<file path="src/rtl/sdram_arbiter.sv">
// Round-robin arbiter sharing one memory_controller port among NUM_REQ requesters.
// Optional WAIT-state watchdog enabled by defining SDRAM_ARB_TIMEOUT_EN.
module sdram_arbiter #(
    parameter int NUM_REQ        = 2,
    parameter int TIMEOUT_CYCLES = 64
) (
    input  logic                    clk,
    input  logic                    rst,
    input  logic [NUM_REQ-1:0]      req_valid,
    input  logic [2*NUM_REQ-1:0]    req_cmd,
    input  logic [25*NUM_REQ-1:0]   req_addr,
    input  logic [16*NUM_REQ-1:0]   req_wdata,
    output logic [NUM_REQ-1:0]      req_ack,
    output logic [NUM_REQ-1:0]      req_done,
    output logic                    req_err,
    output logic [15:0]             rsp_rdata,
    output logic [1:0]              mc_cmd,
    output logic [24:0]             mc_addr,
    output logic [15:0]             mc_wdata,
    output logic                    mc_ready,
    input  logic [15:0]             mc_rdata,
    input  logic                    mc_valid,
    output logic                    busy
);

    localparam int IDX_W = (NUM_REQ > 2) ? 2 : 1;

    localparam logic [1:0] S_IDLE  = 2'd0;
    localparam logic [1:0] S_ISSUE = 2'd1;
    localparam logic [1:0] S_WAIT  = 2'd2;
    localparam logic [1:0] S_DONE  = 2'd3;

    localparam logic [1:0] CMD_WRITE = 2'b10;
    localparam logic [1:0] CMD_READ  = 2'b01;

    if (NUM_REQ < 2 || NUM_REQ > 4 || TIMEOUT_CYCLES < 1) begin : g_param_check
        $error("sdram_arbiter: illegal parameter value");
    end

    logic [1:0]       cmd_arr   [NUM_REQ];
    logic [24:0]      addr_arr  [NUM_REQ];
    logic [15:0]      wdata_arr [NUM_REQ];

    for (genvar i = 0; i < NUM_REQ; i++) begin : g_unpack
        assign cmd_arr[i]   = req_cmd[2*i +: 2];
        assign addr_arr[i]  = req_addr[25*i +: 25];
        assign wdata_arr[i] = req_wdata[16*i +: 16];
    end

    logic [1:0]       state_q,     state_d;
    logic [IDX_W-1:0] last_q,      last_d;
    logic [IDX_W-1:0] grant_q,     grant_d;
    logic [1:0]       mc_cmd_q,    mc_cmd_d;
    logic [24:0]      mc_addr_q,   mc_addr_d;
    logic [15:0]      mc_wdata_q,  mc_wdata_d;
    logic [15:0]      rsp_rdata_q, rsp_rdata_d;
    logic             err_q,       err_d;
    logic             skip_q,      skip_d;

`ifdef SDRAM_ARB_TIMEOUT_EN
    localparam int CNT_W = $clog2(TIMEOUT_CYCLES + 1);
    logic [CNT_W-1:0] cnt_q, cnt_d;
`endif

    // First pending requester strictly after the last winner, wrapping modulo NUM_REQ.
    function automatic logic [IDX_W-1:0] rr_pick(input logic [NUM_REQ-1:0] v,
                                                 input logic [IDX_W-1:0]   last);
        logic [IDX_W-1:0] c;
        logic [IDX_W-1:0] sel;
        logic             hit;
        sel = '0;
        hit = 1'b0;
        for (int i = 1; i <= NUM_REQ; i++) begin
            c = IDX_W'((int'(last) + i) % NUM_REQ);
            if (!hit && v[c]) begin
                hit = 1'b1;
                sel = c;
            end
        end
        return sel;
    endfunction

    logic [IDX_W-1:0] pick;
    logic [1:0]       pick_cmd;
    logic             pick_legal;

    assign pick       = rr_pick(req_valid, last_q);
    assign pick_cmd   = cmd_arr[pick];
    assign pick_legal = (pick_cmd == CMD_WRITE) || (pick_cmd == CMD_READ);

    always_comb begin
        state_d     = state_q;
        last_d      = last_q;
        grant_d     = grant_q;
        mc_cmd_d    = mc_cmd_q;
        mc_addr_d   = mc_addr_q;
        mc_wdata_d  = mc_wdata_q;
        rsp_rdata_d = rsp_rdata_q;
        err_d       = err_q;
        skip_d      = skip_q;
`ifdef SDRAM_ARB_TIMEOUT_EN
        cnt_d       = cnt_q;
`endif
        case (state_q)
            S_IDLE: begin
                if (|req_valid) begin
                    grant_d    = pick;
                    mc_addr_d  = addr_arr[pick];
                    mc_wdata_d = wdata_arr[pick];
                    if (pick_legal) begin
                        mc_cmd_d = pick_cmd;
                        err_d    = 1'b0;
                        skip_d   = 1'b0;
                        state_d  = S_ISSUE;
                    end else begin
                        // Illegal command never reaches the controller.
                        mc_cmd_d    = 2'b00;
                        err_d       = 1'b1;
                        skip_d      = 1'b1;
                        rsp_rdata_d = 16'h0000;
                        state_d     = S_DONE;
                    end
                end
            end
            S_ISSUE: begin
`ifdef SDRAM_ARB_TIMEOUT_EN
                cnt_d   = '0;
`endif
                state_d = S_WAIT;
            end
            S_WAIT: begin
                if (mc_valid) begin
                    rsp_rdata_d = mc_rdata;
                    err_d       = 1'b0;
                    mc_cmd_d    = 2'b00;
                    state_d     = S_DONE;
                end
`ifdef SDRAM_ARB_TIMEOUT_EN
                else if (cnt_q == CNT_W'(TIMEOUT_CYCLES - 1)) begin
                    rsp_rdata_d = 16'h0000;
                    err_d       = 1'b1;
                    mc_cmd_d    = 2'b00;
                    state_d     = S_DONE;
                end else begin
                    cnt_d = cnt_q + 1'b1;
                end
`endif
            end
            S_DONE: begin
                last_d  = grant_q;
                state_d = S_IDLE;
            end
            default: state_d = S_IDLE;
        endcase
    end

    always_ff @(posedge clk) begin
        if (rst) begin
            state_q     <= S_IDLE;
            last_q      <= IDX_W'(NUM_REQ - 1);
            grant_q     <= '0;
            mc_cmd_q    <= 2'b00;
            mc_addr_q   <= '0;
            mc_wdata_q  <= '0;
            rsp_rdata_q <= '0;
            err_q       <= 1'b0;
            skip_q      <= 1'b0;
`ifdef SDRAM_ARB_TIMEOUT_EN
            cnt_q       <= '0;
`endif
        end else begin
            state_q     <= state_d;
            last_q      <= last_d;
            grant_q     <= grant_d;
            mc_cmd_q    <= mc_cmd_d;
            mc_addr_q   <= mc_addr_d;
            mc_wdata_q  <= mc_wdata_d;
            rsp_rdata_q <= rsp_rdata_d;
            err_q       <= err_d;
            skip_q      <= skip_d;
`ifdef SDRAM_ARB_TIMEOUT_EN
            cnt_q       <= cnt_d;
`endif
        end
    end

    logic [NUM_REQ-1:0] grant_oh;
    assign grant_oh = NUM_REQ'(1) << grant_q;

    // Aborted illegal commands skip ISSUE, so their ack lands in DONE together with done.
    assign req_ack   = ((state_q == S_ISSUE) || (state_q == S_DONE && skip_q)) ? grant_oh : '0;
    assign req_done  = (state_q == S_DONE) ? grant_oh : '0;
    assign req_err   = (state_q == S_DONE) && err_q;
    assign rsp_rdata = rsp_rdata_q;
    assign mc_cmd    = mc_cmd_q;
    assign mc_addr   = mc_addr_q;
    assign mc_wdata  = mc_wdata_q;
    assign mc_ready  = (state_q == S_ISSUE);
    assign busy      = (state_q != S_IDLE);

endmodule

</file>
<file path="config.mk">
export PLATFORM = asap7
export DESIGN_NAME = sdram_arbiter
export DESIGN_NICKNAME = d
export VERILOG_FILES = /design/src/rtl/sdram_arbiter.sv
export SDC_FILE = /design/constraint.sdc
export NUM_CORES = 1
export LEC_CHECK = 0
export BUFFER_PORTS_ARGS = -buffer_cell BUFx4_ASAP7_75t_R
export CORE_MARGIN = 1.5
export CORE_UTILIZATION = 30
export CORNER = BC
export CTS_BUF_LIST = BUFx8_ASAP7_75t_R
export CTS_CLUSTER_DIAMETER = 10
export CTS_CLUSTER_SIZE = 16
export DETAILED_ROUTE_END_ITERATION = 6
export PLACE_DENSITY = 0.55
export REMOVE_ABC_BUFFERS = 1
export SLEW_MARGIN = 20
export SYNTH_ARGS = -nofsm -noshare
export SYNTH_HDL_FRONTEND = slang
export SYNTH_SLANG_ARGS = --single-unit
</file>
<file path="constraint.sdc">
# times in ps, capacitances in fF
create_clock -name clk -period 450 [get_ports clk]
set_input_delay 45 -clock clk [delete_from_list [all_inputs] [get_ports clk]]
set_output_delay 45 -clock clk [all_outputs]
set_load 0.5 [all_outputs]
</file>
Yosys cells after proc, flatten, opt, wreduce, memory -nomap -nowiden. Index checks and enable logic that the tools add are counted. W data, S select, Z words.

Add/sub/neg operators: 2. Magnitude comparators: 3. Equal/unequal tests: 8. Shift-type cells: 1. Mux-type cells: 34. Bitwise operators: 1. Reductions and logical operators: 14.

Operators by type and width (number): $mux W16 (6); $mux W25 (3); $pmux W16 S2 (1); $mux W2 (11); $mux W1 (10); $pmux W2 S4 (1); $eq A2 B2 Y1 const B (3); $ne A2 B2 Y1 const B (3); $eq A2 B1 Y1 const B (2); $lt A1 B2 Y1 const B (2); $pmux W2 S2 (1); $reduce_and A2 Y1 (2); $reduce_and A4 Y1 (1); $reduce_bool A2 Y1 (2); $logic_and A1 B1 Y1 (3); $reduce_and A3 Y1 (1); $add A1 B1 Y1 const B (2); $ge A2 B2 Y1 const B (1); $logic_not A2 Y1 (1); $logic_or A1 B1 Y1 (2); $not A1 Y2 (1); $pmux W1 S2 (1); $reduce_or A2 Y1 (1); $shl A1 B1 Y2 const A (1); $logic_not A1 Y1 (1).

Bits in registers: 65. Input bits: 107. Output and inout port bits: 66. Logic and storage cells: 72.

Longest topological paths before layout. Gate-level depths: netlist of the first run.

Word-level depth: 16. Depth in mapped cells: 7. Gate-level depth less buffers: 5.

Worst setup path after synthesis of the first run. No wires, ideal clock.

Kind: reg2reg. Start point: register state_q[0]. End point: register mc_addr_q[18] (netlist: mc_addr[18]). Library setup time: 15.2 ps. Arrival: 159.4 ps. Required time: 434.8 ps. Path slack: 275.4 ps. Stages on the path, launching flop included: 7. Path buffers: 3. Period minus slack after synthesis: 174.6 ps. Cell sequence: DFFHQNx1 -> NAND2x2 -> OR2x2 -> BUFx2 -> BUFx3 -> BUFx3 -> OA211x2.

Word-level cells in the longest chain between the ends: 2.

Ends and longest elaborated chain: start, declared (RTL line 50) `logic [1:0] state_q, state_d;`; start signal, assigned (RTL line 172) `state_q <= state_d;`; $logic_not A2 Y1 (RTL line 104) `case (state_q)`; $reduce_and A2 Y1 (no source line); end signal, assigned (RTL line 176) `mc_addr_q <= mc_addr_d;`; end, declared (RTL line 54) `logic [24:0] mc_addr_q, mc_addr_d;`.

No other way between the ends. A chain may end at the register's enable or synchronous reset.

Worst setup path after layout of the first run.
Start point: register state_q[1]. End point: register mc_addr_q[3] (netlist: mc_addr[3]).

Same word-level chain as after synthesis.

==> results of run 1 <==
cell families (layout without fill, tap and decap cells):
kind of cell,after synthesis,count (layout),synth area share (%)
xor gates and xnor gates,2,2,0.723
DFF,65,65,40.9
and+or+nand+nor,107,107,20.3
AOI/OAI and AO/OA,115,115,27.1
buffers and inverters,94,257,11.0
layout by cell type, fill, tap and decap left out, drive strengths merged:
| cell | n |
|---|---|
| NAND2 | 43 |
| XOR2 | 2 |
| OA211 | 46 |
| INV | 72 |
| AND3 | 2 |
| OAI22 | 1 |
| AOI211 | 1 |
| AND2 | 49 |
| OAI21 | 2 |
| OR3 | 2 |
| NOR2 | 7 |
| AO22 | 16 |
| OA21 | 2 |
| AOI21 | 1 |
| BUF | 185 |
| DFFHQN | 65 |
| AO21 | 45 |
| AND4 | 1 |
| AO32 | 1 |
| OR2 | 3 |
layer usage:
metal	up-vias	track usage (%)
M4	78	5.73
M3	237	9.61
M5	0	3.14
M2	1815	13.2
M7	-	0
M6	0	0
M1	1560	-
metrics by stage:
| step | cells | util (%) | total power (W) |
|---|---|---|---|
| after global placement | 621 | 42.9 | 0.000479 |
| final | 636 | 44.3 | 0.000670 |
| after global routing | 636 | 44.3 | 0.000693 |
| after floorplan | 357 | - | 0.000392 |
| after CTS | 636 | 44.3 | 0.000673 |
| after detailed placement | 621 | 42.9 | 0.000480 |
area by class of cell:
type	count	area, um2
sequential	65	19.0
clock inverter	4	0.233
timing repair buffer	174	17.8
clock buffer	11	1.92
tap	90	2.62
fill	788	84.1
inverter	68	2.97
multi-input combinational	224	22.3
worst max-delay path: cells and delay by family (launching register included):
family	cells	cell delay, ps
DFF	1	63
buffers and inverters	1	21
and+or+nand+nor	2	40
AOI/OAI and AO/OA	1	45
worst paths after layout:
| kind | from | end | slack [ps] | cells after the start |
|---|---|---|---|---|
| setup / recovery | state_q[1]$_SDFFE_PP0P_ | mc_addr[3]$_SDFFE_PP0P_ | 192 | 4 |
| hold / removal | rst | mc_cmd[0]$_SDFFE_PP0P_ | 18 | 2 |
| setup reg to reg | state_q[1]$_SDFFE_PP0P_ | mc_addr[3]$_SDFFE_PP0P_ | 192 | 4 |
| hold reg to reg | rsp_rdata[10]$_SDFFE_PP0P_ | rsp_rdata[10]$_SDFFE_PP0P_ | 44 | 2 |
flip-flops by register name (all words and copies together), names as in the netlist:
name and cells:
mc_addr 25, mc_wdata 16, rsp_rdata 16, mc_cmd 2, state_q 2, err_q 1
grant_q 1, last_q 1, skip_q 1
power groups by stage:
stage | Clock, W | Sequential (W) | Combinational (W)
final | 0.000193 | 0.000275 | 0.000201
after global routing | 0.000205 | 0.000277 | 0.000211
after global placement | 0 | 0.000281 | 0.000198
after CTS | 0.000198 | 0.000275 | 0.000199
after detailed placement | 0 | 0.000281 | 0.000198
after floorplan | 0 | 0.000279 | 0.000113
==> flow_summary.yaml, run 1 <==
run_status:
  run_status: "complete, no violations"
critical_path:
  required_ps: 480
  setup.worst_path.start_class: "register"
  critPathSlowestCell: "DFFHQNx1"
  critical_path_arrival_ps: 288
  critPathKind: "reg2reg"
  critical_path.max_fanout: 88
  crit_chain: "NAND2x2 > OR2x2 > BUFx6f > OA211x2"
  crit_path_max_incr_delay_ps: 63
  worstSetupEndpointType: "register"
floorplan:
  die_height_um: 15.4
  floorplan.io_pins: 173
  fp_rows: 45
  floorplan.die.width_um: 15.4
  dieArea_um2: 238
  initial_utilization_pct: 30.7
  core_region_area_um2: 151
synth:
  post_synth.cell_area_avg_um2: 0.121
  synth_seq_area_share_pct: 40.9
  synth.yosys.warnings: 1
  post-synth-top-count-cell: "INVx1"
  synth_cell_type_count: 26
  synth_top_area_cell: "DFFHQNx1"
  async_reset_ff_share_pct: 0
  synth_area_leaders: "DFFHQNx1 41%, OA211x2 12%, AND2x2 9.2%, AO21x1 8.1%, NAND2x1 7.9%"
  yosysTopAreaCellShare_pct: 40.9
  synth_top_cells_by_count: "68 x INVx1, 65 x DFFHQNx1, 49 x AND2x2, 46 x OA211x2, 43 x AO21x1"
  dominantRegCellSynth: "DFFHQNx1"
  post_synth_inst_count: 383
  netlist_area_um2: 46.4
  ys_ff_latch: 65
cts:
  ctsRootBufferMaster: "BUFx8"
  cts_buffer_depth: 2
  tritoncts: "built"
  cts_repair_resize_count: 0
  register_clock_pin_slew_on_the_reported_worst_setup_and_hold_paths_ps: 12
  clkLatencyLatePin_ps: 40
  numClockSinks: 65
  cts_setup_buffers: 0
  cts_made_buffers: 9
  htreeDepth: 3
  cts-hold-fix-buffers: 0
layout:
  finalNetCount: 649
  antennaDiodeCount: 0
  share_of_post_route_cells_with_drive_strength_above_1_pct: 55.3
  areaGrowthSynthToFinish_pct: 44.1
  layout.cell_area.non_filler_um2: 66.8
sta:
  finalHoldViolations: 0
  min_period_over_period_pct: 57.3
  layout_setup_ws_ps: 192
  setup_viol: 0
  slew_headroom_pct: 22.7
  final_period_minus_worst_setup_slack_ps: 258
  finalClockSkew_ps: 2.40
  hold-worst-slack_ps: 17.5
  fmaxAchievable_ghz: 3.88
  drv_slew: 0
  grt_setup_unrepaired: "false"
  worst_slew_pin_slew_ps: 247
  finalSetupTns_ps: 0
placed_design:
  hpwl_um: 976
  dpl-instance-area_um2: 64.7
  dpl_worst_slack_ps: 178
  placement.io_buffers: 172
  gp_congestion: 0.561
routing:
  via_count: 3690
  wl_m3_um: 447
  drt_drc_violations_left: 0
  highest_layer: "M5"
  number_of_detailed_route_iterations_in_the_first_pass: 2
  route.detailed.vias_per_inst: 5.80
  post_drt_wl_per_cell_um: 1.93
  ant_nets: 0
  initialDrtViolationCount: 62
  drt_wl_total_um: 1230
  wl_m4_um: 198
  wl_m2_um: 495
pwr:
  vdd.ir_drop.worst_v: 0.00222
  internal_power_w: 0.000499
  p_seq_share_pct: 41.1
  p_comb_share_pct: 30.1
  power.density_mw_per_mm2: 10000
  share_clk_of_total_power_pct: 28.9
  power.switching_w: 0.000171
  switching_portion_of_total_power_pct: 25.6
  p_leak_nw: 43.3
worst_hold_path:
  holdCritPathClass: "in2reg"
flow_run:
  cap_viol_max_count: 0
global_routing:
  global_route.usage.total_pct: 6.32
  first_global_vias: 3697
  grt_overflow_total: 0
  grt_max_degree: 89
  grt_pass1_wl_um: 1930
(Power assumes the default switching activity.)
==> run 2: changes to the inputs <==
--- a/config.mk
+++ b/config.mk
@@ -5,6 +5,7 @@
 export SDC_FILE = /design/constraint.sdc
 export NUM_CORES = 1
 export LEC_CHECK = 0
+export ABC_AREA = 1
 export BUFFER_PORTS_ARGS = -buffer_cell BUFx4_ASAP7_75t_R
 export CORE_MARGIN = 1.5
 export CORE_UTILIZATION = 30
@@ -13,7 +14,7 @@
 export CTS_CLUSTER_DIAMETER = 10
 export CTS_CLUSTER_SIZE = 16
 export DETAILED_ROUTE_END_ITERATION = 6
-export PLACE_DENSITY = 0.55
+export PLACE_DENSITY = 0.56
 export REMOVE_ABC_BUFFERS = 1
 export SLEW_MARGIN = 20
 export SYNTH_ARGS = -nofsm -noshare
==> constraint.sdc (replaced) <==
# times in ps, capacitances in fF
create_clock -name clk -period 226 [get_ports clk]
set_input_delay 22.6 -clock clk [delete_from_list [all_inputs] [get_ports clk]]
set_output_delay 22.6 -clock clk [all_outputs]
set_load 0.5 [all_outputs]
==> run 2 against run 1 <==
Against the previous run: synthesized cell count rose by 18%; count of clock-buffer cells in the layout fell by 1; clock power rose by 91%; sequential power rose by 110%; critical path type unchanged; largest cell class unchanged.
==> flow_summary.yaml, run 2 <==
critical_path:
  setup.worst_path.start_class: "register"
  crit_family: "compound AO/OA/AOI/OAI gates"
  r2r-start: "last_q$_SDFFE_PP1P_"
  worst_r2r_endpoint: "rsp_rdata[8]$_SDFFE_PP0P_"
  setup.reg_to_reg.worst_slack_ps: 22
  critPathSlowestCell: "DFFHQNx1"
  worstSetupEndpointType: "register"
  ff2ff_path_depth: 9
  critical_path.max_fanout: 12
  crit_path_max_incr_delay_ps: 46
  critical_path_arrival_ps: 232
  critPathKind: "reg2reg"
  required_ps: 253
  crit_chain: "INVx1 > AOI21x1 > NAND2x1 > NAND2x1 > NAND2x1 > AOI21x1 > BUFx6f > OAI21x1 > AOI21x1"
  timing.critical_path.buf_inv: 2
synth:
  async_reset_ff_share_pct: 0
  synth.yosys.warnings: 1
  yosys.area_share.adder_pct: 0
  post_synth_and_or_nand_nor_area_fraction_pct: 24.0
  post-synth-top-count-cell: "INVx1"
  yosysTopAreaCellShare_pct: 37.8
  synth_cell_type_count: 17
  post_synth.cell_area_avg_um2: 0.111
  dominantRegCellSynth: "DFFHQNx1"
  synth_area_leaders: "DFFHQNx1 38%, AO21x1 15%, NAND2x1 10%, INVx1 7.8%, AND3x1 7.2%"
  synth_top_cells_by_count: "89 x INVx1, 86 x AO21x1, 65 x DFFHQNx1, 59 x NAND2x1, 41 x AND3x1"
  synth_seq_area_share_pct: 37.8
  main_combinational_cell_family_by_area_after_synthesis: "compound AO/OA/AOI/OAI gates"
  post_synth_inst_count: 453
  ys_ff_latch: 65
  netlist_area_um2: 50.1
  synth_top_area_cell: "DFFHQNx1"
  post_synth_xor_area_fraction_pct: 0
  share_of_the_synthesized_area_in_compound_gates_ao_oa_aoi_oai_pct: 25.0
floorplan:
  floorplan.die.width_um: 15.9
  floorplan.io_pins: 173
  fp_rows: 47
  core_region_area_um2: 164
  initial_utilization_pct: 30.6
  dieArea_um2: 254
  die_height_um: 15.9
placed_design:
  dpl-instance-area_um2: 69.3
  placement.io_buffers: 172
  gp_congestion: 0.558
  hpwl_um: 1120
  dpl_worst_slack_ps: 24.3
global_routing:
  grt_max_degree: 46
  first_global_vias: 4500
  grt_pass1_wl_um: 2150
  global_route.usage.total_pct: 6.81
  grt_overflow_total: 0
sta:
  finalHoldViolations: 0
  slew_headroom_pct: 71.7
  fmaxAchievable_ghz: 4.90
  layout_setup_ws_ps: 21.8
  grt_setup_unrepaired: "false"
  min_period_over_period_pct: 90.3
  finalSetupTns_ps: 0
  setup_viol: 0
  worst_slew_pin_slew_ps: 90.5
  final_period_minus_worst_setup_slack_ps: 204
  drv_slew: 0
  finalClockSkew_ps: 1.73
layout:
  layout.cell_area.non_filler_um2: 71.3
  final_common_cell: "BUFx4"
  largest_reg_flops: 25
  share_of_post_route_cells_with_drive_strength_above_1_pct: 34.4
  finalNetCount: 723
  n_fill_cell: 892
  areaGrowthSynthToFinish_pct: 42.2
  layout.cells.most_common_list: "172 x BUFx4, 88 x INVx1, 86 x AO21x1"
  antennaDiodeCount: 0
routing:
  ant_nets: 0
  via_count: 4292
  drt_drc_violations_left: 0
  initialDrtViolationCount: 79
  number_of_detailed_route_iterations_in_the_first_pass: 3
  route.detailed.vias_per_inst: 6.02
  post_drt_wl_per_cell_um: 1.98
  drt_wl_total_um: 1410
cts:
  ctsRootBufferMaster: "BUFx8"
  clkLatencyLatePin_ps: 39
  cts_buffer_depth: 2
  numClockSinks: 65
  register_clock_pin_slew_on_the_reported_worst_setup_and_hold_paths_ps: 11
  cts_repair_resize_count: 0
  cts-hold-fix-buffers: 0
  tritoncts: "built"
  cts_made_buffers: 9
  htreeDepth: 3
  cts_setup_buffers: 0
worst_hold_path:
  min_delay_worst_endpoint: "rsp_rdata[13]$_SDFFE_PP0P_"
  min_path_cells: 2
  worst_hold_startpoint: "rst"
  holdCritPathClass: "in2reg"
pwr:
  p_leak_nw: 44.5
  power.density_mw_per_mm2: 21000
  post-layout-total-power_w: 0.00150
  vdd.ir_drop.worst_v: 0.00447
run_status:
  run_status: "complete, no violations"
flow_run:
  cap_viol_max_count: 0
-- run 2: cell count changes in the layout (fill, tap and decap cells not counted), moves of 17 or more --
cell     change
AND2x2      -41
AND3x1      +39
AO21x1      +43
AOI21x1     +20
INVx1       +19
NAND2x1     +17
OA211x2     -44
OAI21x1     +17
-- run 2: kinds of logic after synthesis --
family / count (synthesis)
AO/OA/AOI/OAI: 129
buffers and inverters: 124
AND/OR/NAND/NOR: 135
flip-flops: 65
-- run 2: power by group --
group,internal [W],switching [W]
logic,0.000309,0.000251
registers,0.000530,0.0000375
clock network,0.000206,0.000163
total,0.00104,0.000451
-- run 2: layout make-up --
| class | count | area, um2 | share of cell area, % |
|---|---|---|---|
| multi-input combinational | 264 | 24.6 | 34.5 |
| tap | 94 | 2.74 | 3.84 |
| inverter | 91 | 4.02 | 5.64 |
| sequential | 65 | 19.0 | 26.6 |
| timing repair buffer | 185 | 19.0 | 26.6 |
| clock inverter | 4 | 0.248 | 0.348 |
| clock buffer | 10 | 1.75 | 2.45 |
-- run 2: worst max-delay path by stage --
stage,from,endpoint,depth (start not counted)
after detailed placement,state_q[0]$_SDFFE_PP0P_,mc_addr[11]$_SDFFE_PP0P_,8
after global routing,last_q$_SDFFE_PP1P_,rsp_rdata[8]$_SDFFE_PP0P_,9
after global placement,last_q$_SDFFE_PP1P_,rsp_rdata[8]$_SDFFE_PP0P_,9
after CTS,last_q$_SDFFE_PP1P_,rsp_rdata[8]$_SDFFE_PP0P_,9
final,last_q$_SDFFE_PP1P_,rsp_rdata[8]$_SDFFE_PP0P_,9
after floorplan,state_q[1]$_SDFFE_PP0P_,mc_cmd[0]$_SDFFE_PP0P_,7
-- run 2: per-stage QoR --
stage                     util [%]  hold slack (ps)  std cells
after floorplan                  -             17.3        420
after global placement        42.3             43.5        699
after detailed placement      42.3             43.3        699
after CTS                     43.5             8.58        713
after global routing          43.5             8.76        713
final                         43.5             9.68        713
-- run 2: layer usage --
| metal | vias up | GRT usage [%] | wire, um |
|---|---|---|---|
| M7 | - | 0 | 0 |
| M1 | 1767 | - | - |
| M5 | 4 | 4.67 | 162 |
| M2 | 2127 | 12.9 | 498 |
| M3 | 250 | 12.9 | 617 |
| M4 | 142 | 3.21 | 133 |
| M6 | 2 | 0 | 0 |
==> run 3: changes to the inputs <==
--- a/config.mk
+++ b/config.mk
@@ -7,6 +7,7 @@
 export LEC_CHECK = 0
 export ABC_AREA = 1
 export BUFFER_PORTS_ARGS = -buffer_cell BUFx4_ASAP7_75t_R
+export CORE_ASPECT_RATIO = 2
 export CORE_MARGIN = 1.5
 export CORE_UTILIZATION = 30
 export CORNER = BC
==> run 3 against run 2 <==
Against the previous run: power up 1.3%; register-to-register slack gained 5 ps; clock skew is 0.91 ps higher; die area increased by 1.9%; count of clock-buffer cells in the layout is 1 higher; design area rose by 2.1%; sequential share of layout area decreased by 0.54 points; cell count up 6.2%; via count is 3.1% lower; largest cell class unchanged; critical endpoint is now req_ack[1]; combinational power hardly changed; flip-flop and latch count unchanged; largest power group unchanged; worst hold slack worse by 2.1 ps.
==> flow_summary.yaml, run 3 (synthesis gave the netlist of run 2 again) <==
routing:
  number_of_detailed_route_iterations_in_the_first_pass: 4
  ant_nets: 0
  via_count: 4160
  drt_drc_violations_left: 0
  route.detailed.vias_per_inst: 5.50
  initialDrtViolationCount: 52
  post_drt_wl_per_cell_um: 1.80
  drt_wl_total_um: 1370
cts:
  tritoncts: "built"
  cts_repair_resize_count: 0
  numClockSinks: 65
  cts-hold-fix-buffers: 0
  cts_made_buffers: 9
  clkLatencyLatePin_ps: 41
  cts_setup_buffers: 0
  htreeDepth: 3
  cts_buffer_depth: 2
  ctsRootBufferMaster: "BUFx8"
  register_clock_pin_slew_on_the_reported_worst_setup_and_hold_paths_ps: 12
sta:
  min_period_over_period_pct: 92.0
  fmaxAchievable_ghz: 4.81
  slew_headroom_pct: 64.8
  finalClockSkew_ps: 2.64
  drv_slew: 0
  worst_slew_pin_slew_ps: 113
  hold-worst-slack_ps: 7.59
  final_period_minus_worst_setup_slack_ps: 208
  grt_setup_unrepaired: "false"
  finalHoldViolations: 0
  setup_viol: 0
  finalSetupTns_ps: 0
layout:
  share_of_post_route_cells_with_drive_strength_above_1_pct: 34.7
  antennaDiodeCount: 0
  register_area_um2: 19.0
  areaGrowthSynthToFinish_pct: 45.2
  layout.cells.most_common_list: "172 x BUFx4, 89 x INVx1, 86 x AO21x1"
  layoutNonFillerInstCount: 757
  multi_input_comb_area_um2: 24.6
  largest_reg_flops: 25
  final_common_cell: "BUFx4"
  n_fill_cell: 918
  finalNetCount: 726
pwr:
  vdd.ir_drop.worst_v: 0.00456
  post-layout-total-power_w: 0.00151
  p_leak_nw: 44.7
  power.density_mw_per_mm2: 20800
floorplan:
  floorplan.io_pins: 173
  fp_rows: 67
  dieArea_um2: 258
  floorplan.die.width_um: 12.1
  core_region_area_um2: 165
  die_height_um: 21.3
  initial_utilization_pct: 30.4
critical_path:
  worstSetupEndpointType: "output pin"
  critical_path_arrival_ps: 185
  critPathKind: "reg2out"
  setup.worst_path.start_class: "register"
  required_ps: 203
  critical_path.max_fanout: 19
placed_design:
  inst_count_dp: 742
  placement.io_buffers: 172
  hpwl_um: 1130
  gp_congestion: 0.514
run_status:
  run_status: "complete, no violations"
global_routing:
  first_global_vias: 4364
  grt_max_degree: 46
  grt_overflow_total: 0
  global_route.usage.total_pct: 6.47
  grt_pass1_wl_um: 2130
flow_run:
  cap_viol_max_count: 0
worst_hold_path:
  holdCritPathClass: "in2reg"
-- run 3: cell types whose count changed in the layout (fill, tap and decap cells not counted) --
cell | before | now
BUFx8 | 10 | 11
BUFx6f | 5 | 3
INVx2 | 6 | 5
INVx1 | 88 | 89
BUFx3 | 8 | 13
-- run 3: path summary, 6_finish.rpt --
path / start / end / cells after the start / slack, ps
worst min register to register: rsp_rdata[14]$_SDFFE_PP0P_ / rsp_rdata[14]$_SDFFE_PP0P_ / 3 / 43
worst max register to register: state_q[1]$_SDFFE_PP0P_ / rsp_rdata[12]$_SDFFE_PP0P_ / 7 / 27
worst min-delay path: rst / rsp_rdata[8]$_SDFFE_PP0P_ / 2 / 8
worst max-delay path: state_q[0]$_SDFFE_PP0P_ / req_ack[1] / 5 / 18
-- run 3: worst max-delay path: stages (launching register included) --
cell and delay, ps:
DFFHQNx1 39, BUFx3 17, INVx1 9, BUFx3 25, OA211x2 34, BUFx4 19
-- run 3: area by class of cell --
cell class              instances  share of cell area [%]
flip-flops and latches         65                    26.0
multi-input cells             264                    33.8
inverters                      91                    5.53
clock buffers                  11                    2.64
repair buffers                188                    26.3
clock inverters                 4                   0.321
well taps                     134                    5.37
-- run 3: layer usage --
| metal | share of wire (%) | vias to the layer above | wire, um | track usage (%) |
|---|---|---|---|---|
| M1 | - | 1774 | - | - |
| M2 | 33 | 2049 | 448 | 10.7 |
| M3 | 48 | 237 | 657 | 13.4 |
| M4 | 9.7 | 97 | 133 | 3.58 |
| M5 | 9.2 | 3 | 125 | 4.07 |
| M6 | 0.073 | 0 | 1 | 0 |
| M7 | 0 | - | 0 | 0 |
-- run 3: metrics by stage --
step | instance area [um2] | utilization (%) | setup slack (ps)
3_3_place_gp | 70.6 | 42.8 | 27.1
4_1_cts | 72.8 | 44.1 | 15.0
6_report | 72.8 | 44.1 | 18.0
2_1_floorplan | 47.6 | - | -181
5_1_grt | 72.8 | 44.1 | 10.6
3_5_place_dp | 70.6 | 42.8 | 23.0
-- run 3: report_power, final --
part | leakage [nW] | internal [W] | switching (W) | total, W
logic | 32.4 | 0.000311 | 0.000249 | 0.000559
registers | 10.5 | 0.000530 | 0.0000365 | 0.000567
clock network | 1.80 | 0.000225 | 0.000164 | 0.000388
